Note: the PDK is modified. The flow below ran on IHP SG13G2 with a modified .lib file, in which the cells' delays, pin capacitances and power were randomly rescaled. The results are therefore not those of the original IHP SG13G2. The other PDK files (.lef, .gds, wire RC) are unchanged.

--- src/rtl/gpr_context_sequencer_if.sv ---
// Memory-side bus of the GPR context sequencer: single-beat request/acknowledge
// channel that carries register stores on save and loads on restore.
// Signal suffixes are named from the sequencer's point of view.
interface gpr_context_sequencer_if #(
    parameter int SIZE_REG = 64
);
    logic                mem_req_out;
    logic                mem_we_out;
    logic [63:0]         mem_addr_out;
    logic [SIZE_REG-1:0] mem_wdata_out;
    logic                mem_ack_in;
    logic [SIZE_REG-1:0] mem_rdata_in;

    modport master (
        output mem_req_out,
        output mem_we_out,
        output mem_addr_out,
        output mem_wdata_out,
        input  mem_ack_in,
        input  mem_rdata_in
    );

    modport slave (
        input  mem_req_out,
        input  mem_we_out,
        input  mem_addr_out,
        input  mem_wdata_out,
        output mem_ack_in,
        output mem_rdata_in
    );
endinterface

--- src/rtl/gpr_context_sequencer.sv ---
// GPR context sequencer: walks x1..x(NUM_REG-1) and copies them into a memory
// frame on interrupt entry (save) or back into the register file on return
// (restore). Frame slot for register idx lives at base + 8*(idx-1).
// Optional build macro CONTEXT_SKIP_SP_EN: when defined, x2 (stack pointer) is
// skipped on both paths while its frame slot stays reserved.
module gpr_context_sequencer #(
    parameter int NUM_REG  = 32,
    parameter int SIZE_REG = 64
) (
    input  logic                     clk_in,
    input  logic                     rst_in,
    input  logic                     save_req_in,
    input  logic                     restore_req_in,
    input  logic [63:0]              base_addr_in,
    output logic                     busy_out,
    output logic                     stall_signal_out,
    output logic                     done_out,
    output logic [4:0]               gpr_rs_out,
    input  logic [SIZE_REG-1:0]      gpr_rdata_in,
    output logic [4:0]               gpr_rd_out,
    output logic [SIZE_REG-1:0]      gpr_wr_data_out,
    output logic                     gpr_wr_en_out,
    gpr_context_sequencer_if.master  mem_bus
);

    typedef enum logic [2:0] {
        IDLE,
        SAVE_RD,
        SAVE_LATCH,
        SAVE_MEM,
        RESTORE_MEM,
        RESTORE_WR,
        DONE
    } state_t;

    localparam logic [4:0] FIRST_IDX = 5'd1;
    localparam logic [4:0] LAST_IDX  = 5'(NUM_REG - 1);

    state_t              state_q,    state_d;
    logic [4:0]          idx_q,      idx_d;
    logic [63:0]         base_q,     base_d;
    logic [SIZE_REG-1:0] data_q,     data_d;
    logic                mem_req_q,  mem_req_d;
    logic                mem_we_q,   mem_we_d;
    logic [63:0]         mem_addr_q, mem_addr_d;

    // Index of the register that follows idx in the transfer order.
    function automatic logic [4:0] next_idx(input logic [4:0] idx);
`ifdef CONTEXT_SKIP_SP_EN
        next_idx = (idx == 5'd1) ? 5'd3 : idx + 5'd1;
`else
        next_idx = idx + 5'd1;
`endif
    endfunction

    // Frame slot address for a register; wraps modulo 2^64.
    function automatic logic [63:0] slot_addr(input logic [63:0] base, input logic [4:0] idx);
        logic [4:0] slot;
        slot      = idx - 5'd1;
        slot_addr = base + {56'd0, slot, 3'b000};
    endfunction

    // Next-state logic: sequencing plus the registered memory-bus and data values.
    always_comb begin
        state_d    = state_q;
        idx_d      = idx_q;
        base_d     = base_q;
        data_d     = data_q;
        mem_req_d  = mem_req_q;
        mem_we_d   = mem_we_q;
        mem_addr_d = mem_addr_q;
        case (state_q)
            IDLE: begin
                if (save_req_in) begin
                    state_d = SAVE_RD;
                    idx_d   = FIRST_IDX;
                    base_d  = base_addr_in;
                end else if (restore_req_in) begin
                    state_d    = RESTORE_MEM;
                    idx_d      = FIRST_IDX;
                    base_d     = base_addr_in;
                    mem_req_d  = 1'b1;
                    mem_we_d   = 1'b0;
                    mem_addr_d = slot_addr(base_addr_in, FIRST_IDX);
                end
            end
            SAVE_RD: begin
                state_d = SAVE_LATCH;
            end
            SAVE_LATCH: begin
                data_d     = gpr_rdata_in;
                mem_req_d  = 1'b1;
                mem_we_d   = 1'b1;
                mem_addr_d = slot_addr(base_q, idx_q);
                state_d    = SAVE_MEM;
            end
            SAVE_MEM: begin
                if (mem_bus.mem_ack_in) begin
                    mem_req_d = 1'b0;
                    mem_we_d  = 1'b0;
                    if (idx_q == LAST_IDX) begin
                        state_d = DONE;
                    end else begin
                        idx_d   = next_idx(idx_q);
                        state_d = SAVE_RD;
                    end
                end
            end
            RESTORE_MEM: begin
                if (mem_bus.mem_ack_in) begin
                    data_d    = mem_bus.mem_rdata_in;
                    mem_req_d = 1'b0;
                    state_d   = RESTORE_WR;
                end
            end
            RESTORE_WR: begin
                if (idx_q == LAST_IDX) begin
                    state_d = DONE;
                end else begin
                    idx_d      = next_idx(idx_q);
                    mem_req_d  = 1'b1;
                    mem_we_d   = 1'b0;
                    mem_addr_d = slot_addr(base_q, next_idx(idx_q));
                    state_d    = RESTORE_MEM;
                end
            end
            DONE: begin
                idx_d   = FIRST_IDX;
                state_d = IDLE;
            end
            default: begin
                state_d = IDLE;
            end
        endcase
    end

    // State and datapath registers with synchronous reset.
    always_ff @(posedge clk_in) begin
        if (rst_in) begin
            state_q    <= IDLE;
            idx_q      <= FIRST_IDX;
            base_q     <= '0;
            data_q     <= '0;
            mem_req_q  <= 1'b0;
            mem_we_q   <= 1'b0;
            mem_addr_q <= '0;
        end else begin
            state_q    <= state_d;
            idx_q      <= idx_d;
            base_q     <= base_d;
            data_q     <= data_d;
            mem_req_q  <= mem_req_d;
            mem_we_q   <= mem_we_d;
            mem_addr_q <= mem_addr_d;
        end
    end

    // Status and register-file ports decoded from the current state.
    assign busy_out         = (state_q != IDLE);
    assign stall_signal_out = busy_out;
    assign done_out         = (state_q == DONE);
    assign gpr_rs_out       = (state_q == SAVE_RD || state_q == SAVE_LATCH) ? idx_q : 5'd0;
    assign gpr_wr_en_out    = (state_q == RESTORE_WR);
    assign gpr_rd_out       = gpr_wr_en_out ? idx_q : 5'd0;
    assign gpr_wr_data_out  = gpr_wr_en_out ? data_q : '0;

    // Memory bus driven straight from registers so it stays stable while waiting.
    assign mem_bus.mem_req_out   = mem_req_q;
    assign mem_bus.mem_we_out    = mem_we_q;
    assign mem_bus.mem_addr_out  = mem_addr_q;
    assign mem_bus.mem_wdata_out = data_q;

endmodule

--- src/flat_wrapper.sv ---
// flat-port wrapper written by rule: the top's interface ports become plain ports
module gpr_context_sequencer_flat 
#(
    parameter int NUM_REG  = 32,
    parameter int SIZE_REG = 64
)
  (clk_in, rst_in, save_req_in, restore_req_in, base_addr_in, busy_out, stall_signal_out, done_out, gpr_rs_out, gpr_rdata_in, gpr_rd_out, gpr_wr_data_out, gpr_wr_en_out, mem_bus_mem_req_out, mem_bus_mem_we_out, mem_bus_mem_addr_out, mem_bus_mem_wdata_out, mem_bus_mem_ack_in, mem_bus_mem_rdata_in);
  gpr_context_sequencer_if #(.SIZE_REG(SIZE_REG)) mem_bus_i ();
  input  logic clk_in;
  input  logic rst_in;
  input  logic save_req_in;
  input  logic restore_req_in;
  input  logic [63:0] base_addr_in;
  output logic busy_out;
  output logic stall_signal_out;
  output logic done_out;
  output logic [4:0] gpr_rs_out;
  input  logic [SIZE_REG-1:0] gpr_rdata_in;
  output logic [4:0] gpr_rd_out;
  output logic [SIZE_REG-1:0] gpr_wr_data_out;
  output logic gpr_wr_en_out;
  output wire logic [$bits(mem_bus_i.mem_req_out)-1:0] mem_bus_mem_req_out;
  output wire logic [$bits(mem_bus_i.mem_we_out)-1:0] mem_bus_mem_we_out;
  output wire logic [$bits(mem_bus_i.mem_addr_out)-1:0] mem_bus_mem_addr_out;
  output wire logic [$bits(mem_bus_i.mem_wdata_out)-1:0] mem_bus_mem_wdata_out;
  input wire logic [$bits(mem_bus_i.mem_ack_in)-1:0] mem_bus_mem_ack_in;
  input wire logic [$bits(mem_bus_i.mem_rdata_in)-1:0] mem_bus_mem_rdata_in;
  assign mem_bus_mem_req_out = mem_bus_i.mem_req_out;
  assign mem_bus_mem_we_out = mem_bus_i.mem_we_out;
  assign mem_bus_mem_addr_out = mem_bus_i.mem_addr_out;
  assign mem_bus_mem_wdata_out = mem_bus_i.mem_wdata_out;
  assign mem_bus_i.mem_ack_in = mem_bus_mem_ack_in;
  assign mem_bus_i.mem_rdata_in = mem_bus_mem_rdata_in;
  gpr_context_sequencer #(.NUM_REG(NUM_REG), .SIZE_REG(SIZE_REG)) u_core (.clk_in(clk_in), .rst_in(rst_in), .save_req_in(save_req_in), .restore_req_in(restore_req_in), .base_addr_in(base_addr_in), .busy_out(busy_out), .stall_signal_out(stall_signal_out), .done_out(done_out), .gpr_rs_out(gpr_rs_out), .gpr_rdata_in(gpr_rdata_in), .gpr_rd_out(gpr_rd_out), .gpr_wr_data_out(gpr_wr_data_out), .gpr_wr_en_out(gpr_wr_en_out), .mem_bus(mem_bus_i));
endmodule
--- config.mk ---
export PLATFORM = ihp-sg13g2
export DESIGN_NAME = gpr_context_sequencer_flat
export DESIGN_NICKNAME = d
export VERILOG_FILES = /design/src/rtl/gpr_context_sequencer_if.sv /design/src/rtl/gpr_context_sequencer.sv /design/src/flat_wrapper.sv
export SDC_FILE = /design/constraint.sdc
export NUM_CORES = 1
export LEC_CHECK = 0
export BUFFER_PORTS_ARGS = -buffer_cell sg13g2_buf_4
export CORE_MARGIN = 30
export CORE_UTILIZATION = 40
export CTS_CLUSTER_DIAMETER = 60
export DETAILED_ROUTE_END_ITERATION = 10
export GPL_TIMING_DRIVEN = 0
export LIB_FILES = /design/modified/sg13g2_stdcell_typ_1p20V_25C.lib
export SYNTH_ARGS = -nofsm -noshare
export SYNTH_HDL_FRONTEND = slang
export SYNTH_SLANG_ARGS = --single-unit
--- constraint.sdc ---
create_clock -name clk_in -period 3.6 [get_ports clk_in]
set_input_delay 1.08 -clock clk_in [delete_from_list [all_inputs] [get_ports clk_in]]
set_output_delay 1.08 -clock clk_in [all_outputs]
set_load 0.02 [all_outputs]
--- ihp-sg13g2_excerpts/config.mk ---
# From ihp-sg13g2/config.mk (excerpt)
# The design's config.mk overrides what is set with ?=.
export DONT_USE_CELLS += \
sg13g2_lgcp_1 \
sg13g2_sighold \
sg13g2_slgcp_1 \
sg13g2_dfrbp_2
export IO_PLACER_V ?= Metal2
export IO_PLACER_H ?= Metal3
export CORE_MARGIN ?= 17.5
export PLACE_DENSITY ?= 0.65
export MIN_ROUTING_LAYER    ?= Metal2
export MAX_ROUTING_LAYER    ?= Metal5
--- ihp-sg13g2_excerpts/tech.lef ---
# From ihp-sg13g2/lef/sg13g2_tech.lef (excerpt)
LAYER Metal2
  TYPE ROUTING ;
  DIRECTION VERTICAL ;
  PITCH 0.48 ;
  WIDTH 0.20 ;
END Metal2
LAYER Metal3
  TYPE ROUTING ;
  DIRECTION HORIZONTAL ;
  PITCH 0.42 ;
  WIDTH 0.20 ;
END Metal3
LAYER Metal4
  TYPE ROUTING ;
  DIRECTION VERTICAL ;
  PITCH 0.48 ;
  WIDTH 0.20 ;
END Metal4
LAYER Metal5
  TYPE ROUTING ;
  DIRECTION HORIZONTAL ;
  PITCH 0.42 ;
  WIDTH 0.20 ;
END Metal5
# From ihp-sg13g2/lef/sg13g2_stdcell.lef (excerpt)
SITE CoreSite
  CLASS CORE ;
  SIZE 0.48 BY 3.78 ;
END CoreSite
--- ihp-sg13g2_excerpts/setRC.tcl ---
# From ihp-sg13g2/setRC.tcl (excerpt)
# kohm/um and pF/um, for estimates until the routed wires are extracted.
set_layer_rc -layer Metal2 -resistance 2.53519E-03 -capacitance 1.69121E-04
set_layer_rc -layer Metal3 -resistance 1.54329E-03 -capacitance 1.82832E-04
set_layer_rc -layer Metal4 -resistance 6.31424E-04 -capacitance 1.66454E-04
set_layer_rc -layer Metal5 -resistance 6.84051E-04 -capacitance 8.57431E-05
set_wire_rc -signal -resistance 2.07259E-03 -capacitance 1.73072E-04
set_wire_rc -clock -resistance 2.48603E-03 -capacitance 1.44812E-04
--- ihp-sg13g2_excerpts/modified/cells.lib ---
/* Modified .lib (not the original IHP SG13G2 values) */
/* An excerpt, not the whole library; the values are the modified ones that the flow read. Cells:
   for some kinds of gate, the type with the most total area after synthesis of the first run. It
   also covers part of the worst setup path after synthesis of the first run. Delay tables are given
   for some arcs of that path, cut to the rows and columns near its slews and loads. The other
   tables are samples, cut to their first index points. Everything else is left out. */
/* /design/modified/sg13g2_stdcell_typ_1p20V_25C.lib (modified) */
library (sg13g2_stdcell_typ_1p20V_25C) {
  delay_model : table_lookup;
  capacitive_load_unit (1,pf);
  leakage_power_unit : "1pW";
  time_unit : "1ns";
  voltage_unit : "1V";
  nom_voltage : 1.2;
  power_lut_template (POWER_7x7ds1) {
    variable_1 : input_transition_time;
    variable_2 : total_output_net_capacitance;
  }
  lu_table_template (TIMING_DELAY_7x7ds1) {
    variable_1 : input_net_transition;
    variable_2 : total_output_net_capacitance;
  }
  power_lut_template (passive_POWER_7x1ds1) {
    variable_1 : input_transition_time;
  }
  cell (sg13g2_a21oi_1) {
    area : 9.072;
    cell_leakage_power : 83.5682;
    pin (Y) {
      direction : "output";
      function : "!((A1*A2)+B1)";
      timing () {
        related_pin : "A1";
        timing_sense : negative_unate;
        timing_type : combinational;
        cell_rise (TIMING_DELAY_7x7ds1) {
          index_1 ("0.0186, 0.0966, 0.174");
          index_2 ("0.001, 0.0234");
          values ( \
            "0.0286152, 0.109009", \
            "0.0443152, 0.128809", \
            "0.0529093, 0.145456" \
          );
        }
      }
    }
    pin (A1) {
      direction : "input";
      capacitance : 0.00373726;
    }
    pin (A2) {
      direction : "input";
      capacitance : 0.00378137;
    }
    pin (B1) {
      direction : "input";
      capacitance : 0.00356908;
    }
  }
  cell (sg13g2_and2_1) {
    area : 9.072;
    cell_leakage_power : 93.5748;
    pin (X) {
      direction : "output";
      function : "(A*B)";
      timing () {
        related_pin : "B";
        timing_sense : positive_unate;
        timing_type : combinational;
        cell_rise (TIMING_DELAY_7x7ds1) {
          index_1 ("0.0966, 0.174");
          index_2 ("0.001, 0.0234");
          values ( \
            "0.0834612, 0.140559", \
            "0.100745, 0.158826" \
          );
        }
      }
    }
    pin (A) {
      direction : "input";
      capacitance : 0.00282224;
    }
    pin (B) {
      direction : "input";
      capacitance : 0.00281509;
    }
  }
  cell (sg13g2_buf_1) {
    area : 7.2576;
    cell_leakage_power : 69.4997;
    pin (X) {
      direction : "output";
      function : "A";
      timing () {
        related_pin : "A";
        timing_sense : positive_unate;
        timing_type : combinational;
        cell_rise (TIMING_DELAY_7x7ds1) {
          index_1 ("0.0186, 0.0966, 0.174, 0.3294");
          index_2 ("0.001, 0.0234, 0.039");
          values ( \
            "0.0427428, 0.0991709, 0.136646", \
            "0.0713579, 0.128336, 0.165872", \
            "0.0892577, 0.14687, 0.184335", \
            "0.114301, 0.174325, 0.21172" \
          );
        }
      }
    }
    pin (A) {
      direction : "input";
      capacitance : 0.00248973;
    }
  }
  cell (sg13g2_dfrbpq_1) {
    area : 48.9888;
    cell_leakage_power : 699.407;
    pin (Q) {
      direction : "output";
      function : "IQ";
      timing () {
        related_pin : "CLK";
        timing_sense : non_unate;
        timing_type : rising_edge;
        cell_rise (TIMING_DELAY_7x7ds1) {
          index_1 ("0.0186, 0.0966, 0.174");
          index_2 ("0.001, 0.0234, 0.039");
          values ( \
            "0.078156, 0.110778, 0.132436", \
            "0.0969415, 0.129851, 0.151567", \
            "0.109776, 0.142625, 0.164335" \
          );
        }
      }
    }
    pin (CLK) {
      direction : "input";
      capacitance : 0.00282507;
      internal_power () {
        rise_power (passive_POWER_7x1ds1) {
          index_1 ("0.0186, 0.0966");
          values ( \
            "0.00883744, 0.0085284" \
          );
        }
      }
    }
    pin (D) {
      direction : "input";
      capacitance : 0.00144801;
    }
    pin (RESET_B) {
      direction : "input";
      capacitance : 0.00518839;
    }
    ff (IQ,IQN) {
      clear : "RESET_B'";
      clocked_on : "CLK";
      next_state : "D";
    }
  }
  cell (sg13g2_inv_1) {
    area : 5.4432;
    cell_leakage_power : 81.9042;
    pin (Y) {
      direction : "output";
      function : "!(A)";
    }
    pin (A) {
      direction : "input";
      capacitance : 0.00301082;
    }
  }
  cell (sg13g2_inv_2) {
    area : 7.2576;
    pin (Y) {
      direction : "output";
      function : "!(A)";
      timing () {
        related_pin : "A";
        timing_sense : negative_unate;
        timing_type : combinational;
        cell_rise (TIMING_DELAY_7x7ds1) {
          index_1 ("0.0186, 0.0966, 0.174");
          index_2 ("0.001, 0.0468, 0.078");
          values ( \
            "0.0139478, 0.0657556, 0.0994882", \
            "0.0262575, 0.0988385, 0.133924", \
            "0.0322347, 0.124882, 0.164178" \
          );
        }
      }
    }
    pin (A) {
      direction : "input";
      capacitance : 0.00595862;
    }
  }
  cell (sg13g2_mux2_1) {
    area : 18.144;
    cell_leakage_power : 325.167;
    pin (X) {
      direction : "output";
      function : "(!S*A0)+(S*A1)";
      timing () {
        related_pin : "A0";
        timing_sense : positive_unate;
        timing_type : combinational;
        cell_rise (TIMING_DELAY_7x7ds1) {
          index_1 ("0.0186, 0.0966, 0.174");
          index_2 ("0.001, 0.0234, 0.039");
          values ( \
            "0.0614324, 0.116346, 0.150862", \
            "0.0890472, 0.144219, 0.178811", \
            "0.107839, 0.163705, 0.198408" \
          );
        }
      }
    }
    pin (A0) {
      direction : "input";
      capacitance : 0.00328105;
    }
    pin (A1) {
      direction : "input";
      capacitance : 0.00340384;
    }
    pin (S) {
      direction : "input";
      capacitance : 0.00595937;
    }
  }
  cell (sg13g2_nand2_1) {
    area : 7.2576;
    cell_leakage_power : 69.0588;
    pin (Y) {
      direction : "output";
      function : "!(A*B)";
      internal_power () {
        related_pin : "B";
        rise_power (POWER_7x7ds1) {
          index_1 ("0.0186, 0.0966, 0.174");
          index_2 ("0.001, 0.0234");
          values ( \
            "0.00212915, 0.00229019", \
            "0.00196264, 0.0021416", \
            "0.00208962, 0.00207429" \
          );
        }
      }
    }
    pin (A) {
      direction : "input";
      capacitance : 0.00357855;
    }
    pin (B) {
      direction : "input";
      capacitance : 0.00369287;
    }
  }
  cell (sg13g2_nand3b_1) {
    area : 12.7008;
    pin (Y) {
      direction : "output";
      function : "!(!A_N*B*C)";
      timing () {
        related_pin : "B";
        timing_sense : negative_unate;
        timing_type : combinational;
        cell_fall (TIMING_DELAY_7x7ds1) {
          index_1 ("0.0186, 0.0966, 0.174");
          index_2 ("0.001, 0.0234");
          values ( \
            "0.0444229, 0.152012", \
            "0.064012, 0.178492", \
            "0.0774326, 0.203062" \
          );
        }
      }
    }
    pin (A_N) {
      direction : "input";
      capacitance : 0.00275597;
    }
    pin (B) {
      direction : "input";
      capacitance : 0.00368663;
    }
    pin (C) {
      direction : "input";
      capacitance : 0.0037074;
    }
  }
  cell (sg13g2_nor2_1) {
    area : 7.2576;
    cell_leakage_power : 78.7773;
    pin (Y) {
      direction : "output";
      function : "!(A+B)";
      timing () {
        related_pin : "A";
        timing_sense : negative_unate;
        timing_type : combinational;
        cell_rise (TIMING_DELAY_7x7ds1) {
          index_1 ("0.0186, 0.0966");
          index_2 ("0.001, 0.0234");
          values ( \
            "0.0243298, 0.100292", \
            "0.0380541, 0.118343" \
          );
        }
      }
      internal_power () {
        related_pin : "B";
        rise_power (POWER_7x7ds1) {
          index_1 ("0.0186, 0.0966, 0.174");
          index_2 ("0.001, 0.0234, 0.039");
          values ( \
            "0.00186792, 0.00221729, 0.00221939", \
            "0.00179816, 0.00200548, 0.00203518", \
            "0.00192702, 0.00198698, 0.00200291" \
          );
        }
      }
    }
    pin (A) {
      direction : "input";
      capacitance : 0.00322312;
    }
    pin (B) {
      direction : "input";
      capacitance : 0.0030942;
    }
  }
  cell (sg13g2_o21ai_1) {
    area : 9.072;
    cell_leakage_power : 87.3816;
    pin (Y) {
      direction : "output";
      function : "!((A1+A2)*B1)";
      timing () {
        related_pin : "A1";
        timing_sense : negative_unate;
        timing_type : combinational;
        cell_rise (TIMING_DELAY_7x7ds1) {
          index_1 ("0.0186, 0.0966, 0.174");
          index_2 ("0.001, 0.0234, 0.039");
          values ( \
            "0.0427786, 0.143121, 0.21183", \
            "0.0610229, 0.16386, 0.23275", \
            "0.0728858, 0.18161, 0.250751" \
          );
        }
      }
    }
    pin (A1) {
      direction : "input";
      capacitance : 0.00475389;
    }
    pin (A2) {
      direction : "input";
      capacitance : 0.00471025;
    }
    pin (B1) {
      direction : "input";
      capacitance : 0.00452558;
    }
  }
  cell (sg13g2_or3_1) {
    area : 12.7008;
    cell_leakage_power : 98.7576;
    pin (X) {
      direction : "output";
      function : "(A+B+C)";
      timing () {
        related_pin : "A";
        timing_sense : positive_unate;
        timing_type : combinational;
        cell_rise (TIMING_DELAY_7x7ds1) {
          index_1 ("0.0186, 0.0966");
          index_2 ("0.001, 0.0234, 0.039");
          values ( \
            "0.0342149, 0.0700644, 0.0932307", \
            "0.0558843, 0.0919428, 0.115088" \
          );
        }
      }
    }
    pin (A) {
      direction : "input";
      capacitance : 0.00394323;
    }
    pin (B) {
      direction : "input";
      capacitance : 0.003842;
    }
    pin (C) {
      direction : "input";
      capacitance : 0.00365268;
    }
  }
  cell (sg13g2_tiehi) {
    area : 7.2576;
    cell_leakage_power : 74.3246;
    pin (L_HI) {
      direction : "output";
      function : "1";
    }
  }
  cell (sg13g2_xnor2_1) {
    area : 14.5152;
    cell_leakage_power : 130.494;
    pin (Y) {
      direction : "output";
      function : "!(A^B)";
      timing () {
        related_pin : "A";
        timing_sense : non_unate;
        timing_type : combinational;
        cell_rise (TIMING_DELAY_7x7ds1) {
          index_1 ("0.0186, 0.0966");
          index_2 ("0.001, 0.0234");
          values ( \
            "0.0293739, 0.100664", \
            "0.0442464, 0.118035" \
          );
        }
      }
    }
    pin (A) {
      direction : "input";
      capacitance : 0.00719589;
    }
    pin (B) {
      direction : "input";
      capacitance : 0.00651304;
    }
  }
}
Results with the modified .lib:
* Use of the excerpt's cells after synthesis of the first run
Instances and area:
- dfrbpq_1 | number 202, area 9895.7 µm²
- nand2_1 | number 214, area 1553.1 µm²
- nor2_1 | number 192, area 1393.5 µm²
- mux2_1 | number 72, area 1306.4 µm²
- a21oi_1 | number 123, area 1115.9 µm²
- and2_1 | number 78, area 707.6 µm²
- buf_1 | number 96, area 696.7 µm²
- o21ai_1 | number 75, area 680.4 µm²
- xnor2_1 | number 45, area 653.2 µm²
- inv_1 | number 40, area 217.7 µm²
- nand3b_1 | number 14, area 177.8 µm²
- or3_1 | number 10, area 127.0 µm²
- inv_2 | number 1, area 7.3 µm²
- tiehi | number 1, area 7.3 µm²
- types not in the excerpt (22) | number 368, area 3908.0 µm²
- all cells | number 1531, area 22447.5 µm²

* Cell delays on the worst setup path before layout of the first run
OpenSTA, ideal clock, no wires.
Launch: path kind reg-to-output, launch clock arrival 0.0000 ns
Arcs:
- dfrbpq_1 | arc CLK->Q, transitions rise->rise, input transition 0.0000 ns, fanout 1, load capacitance 0.0096 pF, cell delay 0.0862 ns
- buf_8 | arc A->X, transitions rise->rise, input transition 0.0250 ns, fanout 10, load capacitance 0.0343 pF, cell delay 0.0619 ns
- nand3b_1 | arc B->Y, transitions rise->fall, input transition 0.0264 ns, fanout 2, load capacitance 0.0067 pF, cell delay 0.0740 ns
- buf_4 | arc A->X, transitions fall->fall, input transition 0.0654 ns, fanout 10, load capacitance 0.0450 pF, cell delay 0.0995 ns
- buf_2 | arc A->X, transitions fall->fall, input transition 0.0426 ns, fanout 10, load capacitance 0.0388 pF, cell delay 0.1061 ns
- inv_2 | arc A->Y, transitions fall->rise, input transition 0.0608 ns, fanout 5, load capacitance 0.0152 pF, cell delay 0.0402 ns
- buf_1 | arc A->X, transitions rise->rise, input transition 0.0353 ns, fanout 10, load capacitance 0.0270 pF, cell delay 0.1140 ns
- buf_1 | arc A->X, transitions rise->rise, input transition 0.1016 ns, fanout 10, load capacitance 0.0287 pF, cell delay 0.1424 ns
- and2_1 | arc B->X, transitions rise->rise, input transition 0.1080 ns, fanout 1, load capacitance 0.0200 pF, cell delay 0.1346 ns
At the end point: arrival 0.8588 ns, data required time 2.5200 ns, path slack 1.6612 ns

Results with the modified .lib:
==> results.toml, run 1 <==
[floorplanning]
initial_core_util_pct = 40.5
core_um2 = 55500
die_w_um = 297
rows = 62
io_pins = 405
taps = 0
die_y_um = 297
dieArea_um2 = 88100

[setup_path]
slowest_delay_ns = 0.19
critPathArrivalTime_ns = 2.07
critPathKind = "reg2out"
timing.rr.start = "u_core.state_q[0]"
timing.rr.end = "u_core.mem_bus.mem_addr_out[49]"
path_delay_family = "buffers and inverters"
crit_slowest_cell = "buf_1"
startpoint_type = "flip-flop"
cp_data_required_time_ns = 2.52
worstSetupEndpointType = "output port"
ff2ff_setup_slack_ns = 1.56
crit_path_cell_trace = "buf_8, buf_1, nand3b_1, buf_4, buf_1, buf_2, buf_1, inv_2, buf_1, buf_1, buf_1, buf_1, and2_1, buf_4"
critPathBufInv = 12
reg2regPathDepth = 16
crit_fanout = 8
cp_common_cell = "buf_1"

[final_layout]
nFillCells = 3085
layout.nets = 2489
seq_area_um2 = 9900
multi_input_area_um2 = 11100
layout-drive-gt1-share_pct = 22.6
n_antenna_cell = 0
synthToLayoutAreaGrowth_pct = 46.4
layout.cells.non_filler = 2319

[synth]
synth_compound_area_share_pct = 11.8
synth_area_um2 = 22400
ys_warn_count = 1
synthTopCellsByArea = "dfrbpq_1 (44%), nand2_1 (6.9%), nor2_1 (6.2%), mux2_1 (5.8%), a21oi_1 (5.0%)"
synth_mux_area_share_pct = 5.82
synth_top_area_share_pct = 44.1
synth_xor_xnor_area_share_pct = 3.30
synth_most_common_cell = "nand2_1"
seq_area_frac_synth_pct = 44.1
ys_top_cells_by_count = "nand2_1 (214), dfrbpq_1 (202), nor2_1 (192)"
synth_flop_cell = "dfrbpq_1"
synth-simple-area-share_pct = 28.5
synth_comb_area_leader = "simple AND/OR/NAND/NOR gates"
syn_inst = 1531
synth_seq_cells = 202
ys_types = 36
syn_area_per_cell_um2 = 14.7
yosys.area.top_type = "dfrbpq_1"

[timing]
fin_skew_ns = 0.00930
fin_crit_sh_pct = 87.6
fin_ws_ns = 0.447
worstMarginPinSlew_ns = 0.290
fanout_violations = 0
finalHoldViolations = 0
slew_headroom_pct = 88.5
slew_violations = 0
fin_tns_setup_ns = 0
rsz0062_at_grt = "no"
setup-violations-final = 0
timing.hold.ws_ns = 0.157
period_needed_ns = 3.15
fmax_ghz = 0.317

[cts]
clockRootBuffer = "buf_8"
post-cts-setup-buffers = 0
ctsResizeCount = 0
htreeDepth = 3
hold_buffers = 0
clk_pin_slew_ns = 0.02
cts_tree = "done"
cts_num_sinks = 202
clockBufferDepth = 3
cts_made_buffers = 42
clk_latency_ns = 0.27

[route]
drc = 0
ant_nets = 0
drt_pass1_iterations = 4
route.metal4.wl_um = 2880
num_vias = 13300
vias_per_cell = 5.75
drt-total-wl_um = 77500
wire_per_inst_um = 33.4
metal2_length_um = 37900
route.metal3.wl_um = 36700
drt_iter0_markers = 838

[place]
dp_hpwl_um = 65600
placedCellCount = 2248
place_ws_ns = 0.702
io_buffer_count = 402
gp_congestion = 0.629

[outcome]
status = "complete, no violations"

[grt]
grt_start_max_net_pins = 9
overflow = 0
antenna_found_initial = 0
grt_pass1_wl_um = 111000
grt_pass1_vias = 13600
grtUsageTotal_pct = 11.2

[min_path]
hold_path_depth = 2
hp-class = "reg2reg"
hp-start = "u_core.mem_bus.mem_addr_out[0]"
hold_end = "u_core.mem_bus.mem_addr_out[0]"

[power]
leakage_nw = 1890
vdd_ir_drop_max_mv = 9.70
power_w = 0.00749
power_density_nw_per_um2 = 228

[run]
maxCapViolCount = 0
## worst register-to-register path: stages, from the launching register on
cell,delay (ns)
dfrbpq_1,0.09
buf_8,0.06
buf_1,0.12
nand3b_1,0.07
buf_4,0.09
buf_1,0.15
buf_2,0.12
buf_1,0.18
inv_2,0.10
nor2_1,0.06
buf_4,0.10
buf_1,0.19
buf_2,0.15
buf_1,0.25
nand3_1,0.13
a21oi_1,0.07
a21o_1,0.05
## final cells by class
cell class,count,share of cell area [%]
multi-input cells,1145,33.8
flip-flops and latches,202,30.1
repair buffers,516,20.3
clock buffers,54,6.59
tie cells,202,4.46
plain buffers,142,3.73
inverters,41,0.685
clock inverters,17,0.364
## registers in the layout, summed over array words and instances (netlist names)
signal and flops:
u_core.mem_bus.mem_we_out 1, u_core.state_q 3, u_core.mem_bus.mem_req_out 1, u_core.base_q 64
u_core.mem_bus.mem_addr_out 64, u_core.idx_q 5, u_core.mem_bus.mem_wdata_out 64
## per-layer routing
layer | vias to the layer above | GRT usage (%) | part of all wire [%]
Metal1 | 6698 | - | -
Metal2 | 6249 | 26.2 | 49
Metal3 | 381 | 18.9 | 47
Metal4 | 2 | 0.426 | 3.7
Metal5 | - | 0 | 0.014
## cell families (layout without fill, tap and decap cells)
kind of cell | Yosys count | in the layout
XOR/XNOR | 51 | 51
AO/OA/AOI/OAI | 264 | 264
buffers and inverters | 183 | 770
AND/OR/NAND/NOR | 758 | 758
multiplexers | 72 | 72
other | 1 | 202
flip-flops | 202 | 202
## worst max path at each step
stage,to,startpoint,slack [ns],depth (start not counted)
finish,gpr_wr_data_out[42],u_core.state_q[0],0.45,14
CTS,gpr_wr_data_out[43],u_core.state_q[0],0.41,14
global placement,gpr_wr_data_out[49],u_core.state_q[0],1.31,9
floorplan,gpr_wr_data_out[10],u_core.state_q[0],1.66,8
detailed placement,gpr_wr_data_out[43],u_core.state_q[0],0.70,14
global route,gpr_wr_data_out[43],u_core.state_q[0],0.24,14
## power breakdown
group | internal, W | switching (W) | total [W]
registers | 0.00273 | 0.000153 | 0.00289
clock network | 0.00204 | 0.000903 | 0.00294
logic | 0.000717 | 0.000948 | 0.00166
total | 0.00549 | 0.00200 | 0.00749
## layout by cell type (no fill, tap or decap), types with 2 or more instances in the layout
cell	n
nand3_1	60
dfrbpq_1	202
a21oi_2	3
nor2_1	192
a22oi_1	6
nor3_1	106
buf_4	412
mux2_1	72
nor2b_1	10
nand4_1	17
a21oi_1	123
a221oi_1	16
nand2_1	214
and4_1	4
o21ai_1	75
inv_1	46
or2_1	9
buf_2	32
buf_16	41
and3_2	2
nand3b_1	14
xor2_1	6
and3_1	9
nor4_2	2
nor4_1	19
and2_1	78
buf_1	210
inv_2	10
nand2b_1	9
tiehi	202
xnor2_1	45
buf_8	17
a21o_1	41
or3_1	10
inv_4	2
## per-stage QoR
step                utilization [%]  instance area (um^2)
floorplan                         -                 23900
global placement               53.6                 29700
detailed placement             55.1                 30600
CTS                            59.2                 32900
global route                   59.2                 32900
finish                         59.2                 32900
No activity file was read; power rests on OpenSTA's default activity.
==> run 2, diff against run 1 <==
--- a/config.mk
+++ b/config.mk
@@ -12,6 +12,8 @@
 export DETAILED_ROUTE_END_ITERATION = 10
 export GPL_TIMING_DRIVEN = 0
 export LIB_FILES = /design/modified/sg13g2_stdcell_typ_1p20V_25C.lib
+export RECOVER_POWER = 25
+export SLEW_MARGIN = 20
 export SYNTH_ARGS = -nofsm -noshare
 export SYNTH_HDL_FRONTEND = slang
 export SYNTH_SLANG_ARGS = --single-unit
==> constraint.sdc (replaced) <==
create_clock -name clk_in -period 3.6 [get_ports clk_in]
set_input_delay 0.72 -clock clk_in [delete_from_list [all_inputs] [get_ports clk_in]]
set_output_delay 0.72 -clock clk_in [all_outputs]
set_load 0.02 [all_outputs]
Results with the modified .lib:
==> run 2 against run 1 <==
  * Sequential share of layout area grew 0.68 points
  * Global-route usage is the same
  * Design area shrank 2.2%
  * Wire length is essentially flat
  * Clock skew grew 0.00061 ns
  * Largest power group unchanged
==> results.toml, run 2 (synthesis gave the netlist of run 1 again) <==
[outcome]
status = "complete, no violations"

[setup_path]
startpoint_type = "flip-flop"
crit_slowest_cell = "buf_1"
cp_common_cell = "buf_1"
timing.rr.start = "u_core.state_q[0]"
path_delay_family = "buffers and inverters"
critPathKind = "reg2out"
worstSetupEndpointType = "output port"
timing.rr.end = "u_core.mem_bus.mem_addr_out[32]"
reg2regPathDepth = 17
ff2ff_setup_slack_ns = 1.57
critPathArrivalTime_ns = 2.07
cp_data_required_time_ns = 2.88
crit_path_cell_trace = "buf_8, buf_1, nand3b_1, buf_4, buf_1, buf_2, buf_1, inv_2, buf_1, buf_1, buf_1, buf_1, and2_1, buf_4"
slowest_delay_ns = 0.18
critPathBufInv = 12
crit_fanout = 8

[min_path]
hp-start = "u_core.mem_bus.mem_addr_out[0]"
hp-class = "reg2reg"
hold_path_depth = 2
hold_end = "u_core.mem_bus.mem_addr_out[0]"

[cts]
post-cts-setup-buffers = 0
cts_made_buffers = 42
ctsResizeCount = 0
cts_num_sinks = 202
clk_pin_slew_ns = 0.02
clockRootBuffer = "buf_8"
clk_latency_ns = 0.27
cts_tree = "done"
clockBufferDepth = 3
htreeDepth = 3
hold_buffers = 0

[place]
io_buffer_count = 402
dp_hpwl_um = 65600
place_area_um2 = 30600
gp_congestion = 0.629

[power]
leakage_nw = 1930
power_density_nw_per_um2 = 230
vdd_ir_drop_max_mv = 9.67

[timing]
finalHoldViolations = 0
worstMarginPinSlew_ns = 0.282
setup-violations-final = 0
slew_headroom_pct = 88.8
rsz0062_at_grt = "no"
fmax_ghz = 0.359
fanout_violations = 0
period_needed_ns = 2.79
slew_violations = 0
fin_crit_sh_pct = 77.4
fin_skew_ns = 0.00991
fin_tns_setup_ns = 0

[grt]
overflow = 0
antenna_found_initial = 0
grtUsageTotal_pct = 11.2
grt_pass1_vias = 13600
grt_start_max_net_pins = 9
grt_pass1_wl_um = 111000

[final_layout]
synthToLayoutAreaGrowth_pct = 43.1
n_antenna_cell = 0
final_cell_mix = "buf_4 (312), buf_1 (310), nand2_1 (214)"
final_common_cell = "buf_4"
seq_area_um2 = 9900
multi_input_area_um2 = 11100
layout-drive-gt1-share_pct = 18.2
final_area_um2 = 32100
layout.nets = 2489
nFillCells = 3161

[route]
metal2_length_um = 37700
route.metal4.wl_um = 3110
vias_per_cell = 5.75
drt_pass1_iterations = 6
drt-total-wl_um = 77500
wire_per_inst_um = 33.4
drt_iter0_markers = 804
drc = 0
num_vias = 13300
route.metal3.wl_um = 36600
ant_nets = 0

[floorplanning]
dieArea_um2 = 88100
initial_core_util_pct = 40.5
rows = 62
io_pins = 405
core_um2 = 55500
taps = 0
die_w_um = 297
die_y_um = 297

[run]
maxCapViolCount = 0
## run 2: per-layer routing
| layer | vias to the layer above | track usage, % | share of wire [%] |
|---|---|---|---|
| Metal4 | 4 | 0.426 | 4.0 |
| Metal5 | - | 0 | 0.018 |
| Metal3 | 415 | 18.9 | 47 |
| Metal1 | 6699 | - | - |
| Metal2 | 6226 | 26.2 | 49 |
## run 2: layout make-up
type                    instances  share of cell area [%]
clock inverters                17                   0.373
tie cells                     202                    4.56
multi-input cells            1145                    34.5
plain buffers                 142                    3.82
clock buffers                  54                    6.74
repair buffers                516                    18.5
inverters                      41                   0.700
flip-flops and latches        202                    30.8
## run 2: power breakdown
part,switching [W],total [W],internal [W]
sequential,0.000143,0.00288,0.00273
combinational,0.000946,0.00157,0.000627
clock,0.000904,0.00295,0.00204
## run 2: worst min-delay path, stage by stage, from the launching register on
cell and delay [ns]:
dfrbpq_1 0.09, a21oi_1 0.04, nor2_1 0.01
## run 2: worst max-delay path by stage
stage / startpoint / endpoint / depth (start not counted)
floorplan: u_core.state_q[0] / gpr_wr_data_out[10] / 8
global placement: u_core.state_q[0] / gpr_wr_data_out[49] / 9
detailed placement: u_core.state_q[0] / gpr_wr_data_out[43] / 14
CTS: u_core.state_q[0] / gpr_wr_data_out[43] / 14
global route: u_core.state_q[0] / gpr_wr_data_out[43] / 14
finish: u_core.state_q[0] / gpr_wr_data_out[43] / 14
## run 2: metrics by stage
step,setup slack (ns),utilization (%),instances,power (W),hold WS [ns]
after CTS,0.768,59.2,2319,0.00750,0.158
after detailed placement,1.06,55.1,2248,0.00455,0.155
after global placement,1.67,53.6,2134,0.00444,0.154
after global routing,0.599,57.9,2319,0.00766,0.166
after floorplan,2.02,-,1732,0.00374,0.150
final,0.814,57.9,2319,0.00739,0.156
